==> config.mk <==
export PLATFORM = asap7
export DESIGN_NAME = cursor_measure_unit
export DESIGN_NICKNAME = d
export VERILOG_FILES = /design/src/rtl/cursor_measure_unit.sv
export SDC_FILE = /design/constraint.sdc
export NUM_CORES = 1
export LEC_CHECK = 0
export BUFFER_PORTS_ARGS = -buffer_cell BUFx2_ASAP7_75t_R
export CAP_MARGIN = 20
export CELL_PAD_IN_SITES_DETAIL_PLACEMENT = 1
export CELL_PAD_IN_SITES_GLOBAL_PLACEMENT = 2
export CORE_ASPECT_RATIO = 1.75
export CORE_MARGIN = 2
export CORE_UTILIZATION = 41
export CORNER = TC
export CTS_BUF_LIST = BUFx2_ASAP7_75t_R
export DETAILED_ROUTE_END_ITERATION = 10
export GPL_ROUTABILITY_DRIVEN = 0
export GPL_TIMING_DRIVEN = 0
export PLACE_DENSITY = 0.95
export SLEW_MARGIN = 20
export SYNTH_ARGS = -nofsm -noshare
export SYNTH_HDL_FRONTEND = slang
export SYNTH_SLANG_ARGS = --single-unit
export TNS_END_PERCENT = 10
==> constraint.sdc <==
# times in ps, capacitances in fF
create_clock -name clock -period 970 [get_ports clock]
set_input_delay 97 -clock clock [delete_from_list [all_inputs] [get_ports clock]]
set_output_delay 97 -clock clock [all_outputs]
set_load 2 [all_outputs]
==> src/rtl/cursor_measure_unit.sv <==
// rtl/cursor_measure_unit.sv - cursor delta measurement with per-channel scaling and saturation
module cursor_measure_unit #(
  parameter int CHANNELS = 2,
  parameter int CUR_W    = 11,
  parameter int SHIFT_W  = 4,
  parameter int RATE_W   = 6,
  parameter int OUT_W    = 14
) (
  input  logic                         clock,
  input  logic                         reset,
  input  logic                         start,
  input  logic [CUR_W-1:0]             cursorx1,
  input  logic [CUR_W-1:0]             cursorx2,
  input  logic [CUR_W-1:0]             cursory1,
  input  logic [CUR_W-1:0]             cursory2,
  input  logic [CHANNELS*SHIFT_W-1:0]  shiftDown,
  input  logic [CHANNELS*RATE_W-1:0]   sampleadjust,
  input  logic [1:0]                   waveSel,
  input  logic [2:0]                   measurement,
  output logic [OUT_W-1:0]             num,
  output logic                         valid,
  output logic                         busy,
  output logic                         overflow,
  output logic                         sel_err
);

  localparam int PW = OUT_W + 8;
  localparam logic [PW-1:0] MAXV = {{8{1'b0}}, {OUT_W{1'b1}}};
  localparam logic [2:0] CH = 3'(CHANNELS);

  typedef enum logic [2:0] {
    IDLE    = 3'd0,
    CAPTURE = 3'd1,
    DIFF    = 3'd2,
    SCALE   = 3'd3,
    DONE    = 3'd4
  } state_t;

  state_t state, stateNext;

  logic [CUR_W-1:0]   x1q, x2q, y1q, y2q, dx, dy;
  logic [SHIFT_W-1:0] shiftSel, shiftQ;
  logic [RATE_W-1:0]  rateSel, rateQ;
  logic [2:0]         modeQ;
  logic               selErrIn, selErrQ;
  logic [PW-1:0]      dxW, dyW, shiftW, rateW, prod;
  logic               ovNext;
  logic [OUT_W-1:0]   numNext;

  // Out-of-range channel selects fall through with zero scale and raise sel_err.
  always_comb begin
    shiftSel = '0;
    rateSel  = '0;
    for (int c = 0; c < CHANNELS; c++) begin
      if (waveSel == 2'(c)) begin
        shiftSel = shiftDown[c*SHIFT_W +: SHIFT_W];
        rateSel  = sampleadjust[c*RATE_W +: RATE_W];
      end
    end
    selErrIn = ({1'b0, waveSel} >= CH);
  end

  always_ff @(posedge clock) begin
    if (reset) state <= IDLE;
    else       state <= stateNext;
  end

  always_comb begin
    stateNext = state;
    case (state)
      IDLE:    if (start) stateNext = CAPTURE;
      CAPTURE: stateNext = DIFF;
      DIFF:    stateNext = SCALE;
      SCALE:   stateNext = DONE;
      DONE:    stateNext = IDLE;
      default: stateNext = IDLE;
    endcase
  end

  assign dxW    = PW'(dx);
  assign dyW    = PW'(dy);
  assign shiftW = PW'(shiftQ) + PW'(1);
  assign rateW  = PW'(rateQ) + PW'(1);

  always_comb begin
    prod = '0;
    if (!selErrQ) begin
      case (modeQ)
        3'd1:    prod = dxW;
        3'd2:    prod = dyW * shiftW;
        3'd3:    prod = (dyW * shiftW) << 1;
        3'd4:    prod = dxW * rateW;
        default: prod = '0;
      endcase
    end
    ovNext  = (prod > MAXV);
    numNext = ovNext ? {OUT_W{1'b1}} : prod[OUT_W-1:0];
  end

  // Operands are latched on the accepting edge so later input changes are ignored.
  always_ff @(posedge clock) begin
    if (reset) begin
      x1q      <= '0;
      x2q      <= '0;
      y1q      <= '0;
      y2q      <= '0;
      dx       <= '0;
      dy       <= '0;
      shiftQ   <= '0;
      rateQ    <= '0;
      modeQ    <= '0;
      selErrQ  <= 1'b0;
      num      <= '0;
      overflow <= 1'b0;
      sel_err  <= 1'b0;
    end else begin
      if (state == IDLE && start) begin
        x1q     <= cursorx1;
        x2q     <= cursorx2;
        y1q     <= cursory1;
        y2q     <= cursory2;
        shiftQ  <= shiftSel;
        rateQ   <= rateSel;
        modeQ   <= measurement;
        selErrQ <= selErrIn;
      end
      if (state == CAPTURE) begin
        dx <= (x1q >= x2q) ? (x1q - x2q) : (x2q - x1q);
        dy <= (y1q >= y2q) ? (y1q - y2q) : (y2q - y1q);
      end
      if (state == SCALE) begin
        num      <= numNext;
        overflow <= ovNext;
        sel_err  <= selErrQ;
      end
    end
  end

  assign valid = (state == DONE);
  assign busy  = (state == CAPTURE) || (state == DIFF) || (state == SCALE);

endmodule

==> qor.csv, run 1 <==
metric,value,unit
outcome,finished clean,
nets,1593,
wl_m3,2.299,mm
post-dp-hpwl,3.448,mm
finalHoldViolCount,0,
critPathSlowestCell,FAx1,
fin_crit_sh,95.68,%
power.density,3108,mW/mm²
r2r_setup_slack,42,ps
max_slew_margin,54.46,%
critical_path_required,1036,ps
cts_buffers,9,
synth-seq-cells,99,
port_buffers,89,
area_delta_synth_final,8.783,%
routed-wl-m4,298,µm
vias_per_cell,7.346,
worstHoldPathCells,2,
std_cell_rows,96,
syn_area,160.2,µm²
grt_use_total,8.228,%
crit_arrival,995,ps
hold-worst-slack,33.81,ps
cts_hold_buf,0,
p_total,541.5,µW
grt_pass1_wl,6.128,mm
synth_top_area_cell,DFFHQNx1,
core,384.9,µm²
clockRootBuffer,BUFx2,
yosys-top-cells-area,"DFFHQNx1 18%, XNOR2x2 7.8%, FAx1 7.0%",
initial_core_util,41.62,%
grt_pass1_vias,11860,
ant_nets,0,
ys.warnings.count,1,
post_drt_wl_per_cell,2.388,µm
die-height,30.15,µm
layout_commonest_cell,INVx1,
final-setup-viol-count,0,
die_w,18.94,µm
m2Wirelength,1.311,mm
crit_type,reg2reg,
async_flop_share,0,%
layout_common_cells,"185 x INVx1, 175 x BUFx2, 99 x DFFHQNx1, 95 x OA211x2, 93 x NOR2x1",
syn_avg_cell_area,0.1174,µm²
p_leak,0.1567,µW
ys_seq_area_share,18.02,%
multi_input_area,116.6,µm²
fmaxAchievable,1.077,GHz
crit_fanout,10,
critical-path-max-stage-delay,86,ps
regArea,28.87,µm²
post-synth-top-area-fraction,18.02,%
period_minus_slack,928.1,ps
antenna_cells,0,
drc,0,
finalWirelength,3.971,mm
tightest_slew,145.7,ps
max_cap_viol_count,0,
netlist_instances,1365,
boundaryPins,90,
yosysUniqueCellTypes,45,
vias,12220,
synth_ff_type,DFFHQNx1,
fin_skew,10.81,ps
r2r_start,rateQ[1]$_SDFFE_PP0P_,
top_layer,M5,
peakVddDrop,0.8590,mV
r2r_end,num[11]$_SDFFE_PP0P_,
syn_nets,1492,
drtIter0Drc,288,
overflow,0,
drtPass1Iterations,4,
path_clk_slew,59,ps
insertion_delay,80,ps
rsz0062_at_grt,no,
clk_path_buf_depth,2,
cts_tree,done,
final_util,45.27,%
startpoint_type,flip-flop,
hold-path-endpoint,state[0]$_SDFFE_PP0P_,
dieArea,571.0,µm²
grt_start_max_net_pins,20,
num-fill-cells,2642,
htree_levels,3,
end_kind,flip-flop,
ff2ff_path_depth,25,
min-delay-start,start,
setup_tns,0,ps
drive_gt1_share,44.60,%
hold_class,in2reg,
final_max_slew_viol_count,0,
cts_sinks,99,
## critical path: cells and delay by family (launching register included)
family	cells	cell delay, ps
adders and majority gates	8	332
buffers and inverters	7	164
AOI/OAI and AO/OA	5	128
and+or+nand+nor	3	117
DFF	1	84
xor gates and xnor gates	2	83
## synthesized netlist by cell type (23+ instances only)
library cell    n
INVx1         185
DFFHQNx1       99
OA211x2        95
NOR2x1         93
AO21x1         82
BUFx2          78
XNOR2x2        78
NAND2x1        72
AND2x2         69
OR2x2          60
FAx1           55
OA21x2         52
OR3x1          49
AND3x1         44
MAJx2          37
AOI21x1        23
## final cells by class
cell class | count | area share [%]
multi-input combinational | 996 | 66.88
tap | 192 | 3.213
clock buffer | 9 | 0.3765
inverter | 185 | 4.644
timing repair buffer | 91 | 3.824
sequential | 99 | 16.57
buffer | 84 | 3.790
clock inverter | 7 | 0.7028
## per-stage QoR
stage | setup WS [ps] | instances | instance area, µm²
3_5_place_dp | 25.47 | 1646 | 172.3
3_3_place_gp | 44.11 | 1646 | 172.3
2_1_floorplan | 98.04 | 1365 | 160.2
6_report | 41.89 | 1663 | 174.3
4_1_cts | 21.03 | 1662 | 174.2
5_1_grt | 7.377 | 1663 | 174.3
## state kept, by name (all words and copies together), names as in the netlist
signal    flops
dx           11
dy           11
modeQ         3
num          14
overflow      1
rateQ         6
selErrQ       1
sel_err       1
shiftQ        4
state         3
x1q          11
x2q          11
y1q          11
y2q          11
## report_power, final
part | switching [µW] | total (µW) | internal [µW]
combinational | 165 | 324 | 159
clock | 50.9 | 66.5 | 15.6
sequential | 12.2 | 151 | 139
## layer usage
layer | track usage (%) | up-vias
M2 | 15.14 | 6901
M4 | 2.223 | 39
M5 | 1.396 | 0
M6 | 0 | 0
M7 | 0 | -
M3 | 20.37 | 500
M1 | - | 4777
## how the worst max path moves through the flow
stage                          startpoint              endpoint  slack (ps)
floorplan           rateQ[0]$_SDFFE_PP0P_  num[11]$_SDFFE_PP0P_          98
global placement    rateQ[0]$_SDFFE_PP0P_  num[12]$_SDFFE_PP0P_          44
detailed placement  rateQ[0]$_SDFFE_PP0P_  num[12]$_SDFFE_PP0P_          25
CTS                 rateQ[0]$_SDFFE_PP0P_  num[12]$_SDFFE_PP0P_          21
global route        rateQ[1]$_SDFFE_PP0P_  num[11]$_SDFFE_PP0P_           7
finish              rateQ[1]$_SDFFE_PP0P_  num[11]$_SDFFE_PP0P_          42
## cell families (layout without fill, tap and decap cells)
group | after synthesis | in the layout | synth area share (%)
compound gates | 371 | 371 | 28.19
xor+xnor | 102 | 102 | 10.23
fa+ha+maj | 92 | 92 | 10.04
buf+inv | 270 | 376 | 9.220
flops | 99 | 99 | 18.02
simple gates | 431 | 431 | 24.30
## what timing repair did
item                                    in CTS  in global routing
resized for setup                            0                  0
endpoints found under the setup margin       0                 12
setup buffers                                0                  2
Note: power is estimated with default switching activity, not from simulation.
==> inputs of run 2 (changes only) <==
--- a/config.mk
+++ b/config.mk
@@ -5,13 +5,14 @@
 export SDC_FILE = /design/constraint.sdc
 export NUM_CORES = 1
 export LEC_CHECK = 0
+export ABC_AREA = 1
 export BUFFER_PORTS_ARGS = -buffer_cell BUFx2_ASAP7_75t_R
-export CAP_MARGIN = 20
+export CAP_MARGIN = 30
 export CELL_PAD_IN_SITES_DETAIL_PLACEMENT = 1
 export CELL_PAD_IN_SITES_GLOBAL_PLACEMENT = 2
 export CORE_ASPECT_RATIO = 1.75
 export CORE_MARGIN = 2
-export CORE_UTILIZATION = 41
+export CORE_UTILIZATION = 39
 export CORNER = TC
 export CTS_BUF_LIST = BUFx2_ASAP7_75t_R
 export DETAILED_ROUTE_END_ITERATION = 10
==> run 2 against run 1 <==
Against the previous run:
- non-clock buffer count down 39
- register-to-register slack better by 34 ps
- via count down 7.3%
- die area up 1.8%
- critical path type unchanged
- sequential cell count unchanged
- sequential power about the same
- clock skew down 1.1 ps
- clock power down 9.8%
- routed wire length down 11%
- largest cell class unchanged
- synthesized area down 2.8%
- largest power group unchanged
- maximum frequency up 3.8%
- critical endpoint is now num[12]$_SDFFE_PP0P_
==> qor.csv, run 2 <==
metric,value,unit,change
final-instance-count-excl-fill,1733,,+4.2%
htree_levels,3,,unchanged
globalRoutem3Util,18.69,%,-1.7 points
critical_path_required,1031,ps,-5 ps
rsz0062_at_grt,no,,
ctsResizeCount,0,,unchanged
min-delay-start,cursory2[4],,
die-height,30.43,µm,+0.95%
grt_pass1_wl,5.623,mm,-8.2%
insertion_delay,78,ps,-2 ps
fin_skew,9.710,ps,-1.097 ps
peakVddDrop,0.7835,mV,-8.8%
syn_avg_cell_area,0.1085,µm²,-7.5%
cts_hold_buf,0,,unchanged
power.density,2728,mW/mm²,-12%
clk_path_buf_depth,2,,unchanged
drtPass1Iterations,4,,unchanged
yosys-top-cells-area,"DFFHQNx1 19%, OA21x2 11%, NOR2x1 8.8%",,
synth_top_area_cell,DFFHQNx1,,
drtIter0Drc,158,,-45%
r2r_end,num[12]$_SDFFE_PP0P_,,
p_clk_share,13.0,%,+0.7 points
cts_tree,done,,
final-setup-viol-count,0,,unchanged
post-cts-setup-buffers,0,,unchanged
p_switching,198.5,µW,-13%
tightest_slew,171.9,ps,+26.15 ps
std_cell_rows,97,,+1.0%
hold-path-endpoint,y2q[4]$_SDFFE_PP0P_,,
outcome,finished clean,,
grt_use_total,7.371,%,-0.86 points
max_slew_margin,46.29,%,-8.2 points
yosysMostFrequentCell,INVx1,,
finalWirelength,3.533,mm,-11%
async_flop_share,0,%,unchanged
vias,11320,,-7.3%
globalRoutem4Util,1.851,%,-0.37 points
overflow,0,,unchanged
vias_per_cell,6.534,,-11%
crit_top_cell,INVx1,,
hold_class,in2reg,,
fin_crit_sh,92.14,%,-3.5 points
yosys-top-cells-count,"280 x INVx1, 168 x OA21x2, 156 x NOR2x1",,
syn_area,155.7,µm²,-2.8%
p_leak,0.1532,µW,-2.3%
setup_tns,0,ps,unchanged
crit_fanout,10,,unchanged
port_buffers,88,,-1.1%
grt_pass1_vias,11540,,-2.7%
area_delta_synth_final,8.859,%,about the same
initial_core_util,39.60,%,-2.0 points
synth-seq-cells,99,,unchanged
intPower,263.7,µW,-16%
switching_share,42.93,%,+0.86 points
critPathSlowestCell,DFFHQNx1,,
pre_cts_ws,84.54,ps,+59.08 ps
critical-path-max-stage-delay,88,ps,+2 ps
boundaryPins,90,,unchanged
r2r_setup_slack,76,ps,+34 ps
worstHoldPathCells,2,,unchanged
cts_sinks,99,,unchanged
ff2ff_path_depth,31,,+24%
syn_nets,1562,,+4.7%
placed_area,167.8,µm²,-2.6%
post_drt_wl_per_cell,2.039,µm,-15%
core,393.2,µm²,+2.1%
drc,0,,unchanged
grt_start_max_net_pins,18,,-10%
m2_usage,12.86,%,-2.3 points
netlist_instances,1435,,+5.1%
fmaxAchievable,1.119,GHz,+3.8%
synth_ff_type,DFFHQNx1,,
ant_nets,0,,unchanged
die_w,19.10,µm,+0.86%
setup_ws,76.27,ps,+34.38 ps
clockRootBuffer,BUFx2,,
end_kind,flip-flop,,
nets,1661,,+4.3%
layout_commonest_cell,INVx1,,
ys.warnings.count,1,,unchanged
yosysUniqueCellTypes,38,,-16%
final_max_slew_viol_count,0,,unchanged
hold-worst-slack,30.68,ps,-3.124 ps
period_minus_slack,893.7,ps,-34.38 ps
post-dp-hpwl,3.172,mm,-8.0%
max_cap_viol_count,0,,unchanged
largest_register_ffs,14,,unchanged
finalHoldViolCount,0,,unchanged
ys_seq_area_share,18.54,%,+0.52 points
placed_cells,1717,,+4.3%
combinationalPowerShare,55.1,%,-4.7 points
seq_power_share,31.9,%,+3.9 points
startpoint_type,flip-flop,,
stdcell_area,169.5,µm²,-2.7%
antenna_cells,0,,unchanged
dieArea,581.4,µm²,+1.8%
crit_type,reg2reg,,
crit_arrival,955,ps,-39 ps
layout_common_cells,"280 x INVx1, 168 x OA21x2, 156 x NOR2x1, 141 x BUFx2, 102 x AOI21x1",,
largest-register,num,,
grt_busiest_layer,M3,,
path_clk_slew,56,ps,-3 ps
cts_buffers,9,,unchanged
drive_gt1_share,32.81,%,-12 points
post-synth-top-area-fraction,18.54,%,+0.52 points
r2r_start,rateQ[0]$_SDFFE_PP0P_,,
==> run 2: kinds of logic after synthesis <==
logic type                 synth area share [%]
adders and majority gates                 7.295
DFF                                       18.54
xor gates and xnor gates                  6.817
AOI/OAI and AO/OA                         32.94
and+or+nand+nor                           23.74
buffers and inverters                     10.67
==> run 2: cell type report <==
cell class	instances	area, µm²
buffer	48	3.805
clock buffer	10	0.7290
clock inverter	6	0.9914
fill	2778	223.7
inverter	288	12.80
multi-input combinational	1000	110.2
sequential	99	28.87
tap	194	5.657
timing repair buffer	88	6.415
==> run 2: worst max-delay path by stage <==
stage                          startpoint                   end  slack (ps)  cells after the start
floorplan           rateQ[0]$_SDFFE_PP0P_  num[10]$_SDFFE_PP0P_         177                     30
global placement    rateQ[0]$_SDFFE_PP0P_  num[10]$_SDFFE_PP0P_          92                     30
detailed placement  rateQ[0]$_SDFFE_PP0P_   num[9]$_SDFFE_PP0P_          85                     30
CTS                 rateQ[0]$_SDFFE_PP0P_   num[9]$_SDFFE_PP0P_          72                     31
global route        rateQ[0]$_SDFFE_PP0P_   num[3]$_SDFFE_PP0P_          38                     31
finish              rateQ[0]$_SDFFE_PP0P_  num[12]$_SDFFE_PP0P_          76                     31
==> run 2: critical path: cells and delay by family, from the launching register on <==
| kind | cells | cell delay, ps |
|---|---|---|
| AOI/OAI and AO/OA | 7 | 153 |
| adders and majority gates | 4 | 196 |
| buffers and inverters | 11 | 252 |
| DFF | 1 | 88 |
| and+or+nand+nor | 9 | 179 |
==> run 2: per-layer routing <==
| metal | vias to the layer above | wire length [µm] | share of wire, % |
|---|---|---|---|
| M1 | 4674 | - | - |
| M4 | 56 | 199 | 5.6 |
| M2 | 6292 | 1144 | 32 |
| M5 | 2 | 77 | 2.2 |
| M3 | 299 | 2110 | 60 |
| M7 | - | 0 | 0 |
| M6 | 0 | 0 | 0 |
==> run 2: metrics by stage <==
stage / utilization [%] / total power (µW)
2_1_floorplan: - / 375.2
3_3_place_gp: 42.67 / 405.8
3_5_place_dp: 42.67 / 409.2
4_1_cts: 43.11 / 464.3
5_1_grt: 43.11 / 480.2
6_report: 43.11 / 462.3
==> run 2: power by group through the flow <==
stage	sequential [µW]	combinational (µW)	clock, µW
after global routing	149	267	64.2
final	148	255	60.0
after CTS	148	256	60.4
after floorplan	152	223	0
after global placement	153	253	0
after detailed placement	153	256	0
==> inputs of run 3 (changes only) <==
--- a/config.mk
+++ b/config.mk
@@ -12,14 +12,14 @@
 export CELL_PAD_IN_SITES_GLOBAL_PLACEMENT = 2
 export CORE_ASPECT_RATIO = 1.75
 export CORE_MARGIN = 2
-export CORE_UTILIZATION = 39
+export CORE_UTILIZATION = 35
 export CORNER = TC
 export CTS_BUF_LIST = BUFx2_ASAP7_75t_R
 export DETAILED_ROUTE_END_ITERATION = 10
 export GPL_ROUTABILITY_DRIVEN = 0
 export GPL_TIMING_DRIVEN = 0
-export PLACE_DENSITY = 0.95
-export SLEW_MARGIN = 20
+export MAX_ROUTING_LAYER = M5
+export PLACE_DENSITY = 0.87
 export SYNTH_ARGS = -nofsm -noshare
 export SYNTH_HDL_FRONTEND = slang
 export SYNTH_SLANG_ARGS = --single-unit
==> run 3 against run 2 <==
Against the previous run:
- clock power grew 5.5%
- sequential share of layout area about the same
- core utilization fell by 4.3 points
- global-route usage grew 1.8 points
- largest power group unchanged
- register-to-register slack got worse by 5 ps
- final cell count rose by 0.52%
- die area grew 9.4%
- cell area grew 0.20%
- setup slack got worse by 4.8 ps
- clock-buffer cell count is 1 lower
- hold slack lost 2.2 ps
- clock skew rose by 0.75 ps
==> qor.csv, run 3 (synthesis gave the netlist of run 2 again) <==
metric,value,unit,change
vias,11280,,-0.40%
antenna_cells,0,,unchanged
drtIter0Drc,160,,+1.3%
cts_sinks,99,,unchanged
wl_m3,2.175,mm,+3.1%
std_cell_rows,102,,+5.2%
cts_tree,done,,
die_w,19.94,µm,+4.4%
hold-worst-slack,28.51,ps,-2.177 ps
critical-path-max-stage-delay,91,ps,+3 ps
drtPass1Iterations,4,,unchanged
final_util,38.84,%,-4.3 points
startpoint,rateQ[0]$_SDFFE_PP0P_,,
boundaryPins,90,,unchanged
critical_path_required,1031,ps,about the same
startpoint_type,flip-flop,,
max_slew_margin,47.13,%,+0.84 points
period_minus_slack,898.5,ps,+4.769 ps
r2r_start,rateQ[0]$_SDFFE_PP0P_,,
cts_buffers,9,,unchanged
cts_hold_buf,0,,unchanged
initial_core_util,35.61,%,-4.0 points
tightest_slew,169.2,ps,-2.681 ps
clk_path_buf_depth,2,,unchanged
hold_class,in2reg,,
final_max_slew_viol_count,0,,unchanged
fin_skew,10.46,ps,+0.7514 ps
drc,0,,unchanged
num-fill-cells,2911,,+4.8%
path_clk_slew,61,ps,+5 ps
grt_use_total,9.138,%,+1.8 points
dieArea,636.2,µm²,+9.4%
post-dp-hpwl,3.231,mm,+1.8%
m2Wirelength,1.168,mm,+2.1%
finalWirelength,3.593,mm,+1.7%
fmaxAchievable,1.113,GHz,-0.53%
insertion_delay,79,ps,about the same
fin_crit_sh,92.63,%,+0.49 points
largest_register_ffs,14,,unchanged
crit_arrival,960,ps,+4 ps
finalHoldViolCount,0,,unchanged
layout_common_cells,"280 x INVx1, 168 x OA21x2, 156 x NOR2x1, 140 x BUFx2, 102 x AOI21x1",,
post_drt_wl_per_cell,2.063,µm,+1.2%
die-height,31.90,µm,+4.8%
grt_start_max_net_pins,19,,+1
worst-path-buf-inv,8,,-3
placed_cells,1727,,+0.58%
crit_fanout,10,,unchanged
power.density,2746,mW/mm²,+0.68%
port_buffers,88,,unchanged
layout_commonest_cell,INVx1,,
setup_tns,0,ps,unchanged
grt_pass1_wl,5.776,mm,+2.7%
post-cts-setup-buffers,0,,unchanged
critPathSlowestCell,DFFHQNx1,,
final-instance-count-excl-fill,1742,,+0.52%
placed_area,168.1,µm²,+0.17%
drive_gt1_share,32.77,%,-0.044 points
overflow,0,,unchanged
grt_pass1_vias,11820,,+2.5%
stdcell_area,169.8,µm²,+0.20%
largest-register,num,,
end_kind,flip-flop,,
min-delay-start,cursorx2[3],,
ant_nets,0,,unchanged
crit_family,simple AND/OR/NAND/NOR gates,,
core,437.2,µm²,+11%
routed-wl-m4,193,µm,-3.0%
ctsResizeCount,0,,unchanged
clockRootBuffer,BUFx2,,
htree_levels,3,,unchanged
peakVddDrop,0.8591,mV,+9.6%
crit_type,reg2reg,,
final-setup-viol-count,0,,unchanged
max_cap_viol_count,0,,unchanged
vias_per_cell,6.474,,-0.91%
rsz0062_at_grt,no,,
nets,1661,,unchanged
p_leak,0.1533,µW,about the same
outcome,finished clean,,
area_delta_synth_final,9.074,%,
crit_top_cell,INVx1,,
[run 3: cell count changes in the layout (fill, tap and decap cells not counted), sizes merged]
cell / before / now
BUF: 146 / 145
[run 3: area by class of cell]
class / instances / area [µm²] / share of cell area (%)
clock buffer: 9 / 0.6561 / 0.3863
multi-input combinational: 1000 / 110.2 / 64.90
buffer: 48 / 3.805 / 2.241
clock inverter: 6 / 1.108 / 0.6525
sequential: 99 / 28.87 / 17.00
timing repair buffer: 88 / 6.415 / 3.777
inverter: 288 / 12.80 / 7.538
tap: 204 / 5.949 / 3.503
[run 3: path summary, 6_finish.rpt]
check / end / slack, ps / depth (start not counted)
setup / recovery: num[6]$_SDFFE_PP0P_ / 72 / 30
hold / removal: x2q[3]$_SDFFE_PP0P_ / 29 / 2
setup reg to reg: num[6]$_SDFFE_PP0P_ / 72 / 30
hold reg to reg: num[3]$_SDFFE_PP0P_ / 64 / 2
[run 3: routing by layer]
| metal | vias to the layer above | global-route usage [%] | share of wire [%] |
|---|---|---|---|
| M1 | 4674 | - | - |
| M2 | 6305 | 12.35 | 33 |
| M3 | 263 | 17.95 | 61 |
| M4 | 36 | 1.786 | 5.4 |
| M5 | 0 | 1.084 | 1.5 |
| M6 | 0 | - | 0 |
| M7 | - | - | 0 |
[run 3: per-stage QoR]
step                      power [µW]  worst slack (ps)
after detailed placement       410.0             79.69
final                          466.4             71.50
after global placement         407.2             86.93
after global routing           484.2             19.27
after CTS                      468.7             64.56
after floorplan                375.2             176.9
[run 3: power breakdown]
part	switching [µW]	leakage, µW	internal [µW]
clock	48.8	0.00151	14.5
sequential	10.8	0.0222	137
combinational	143	0.130	113
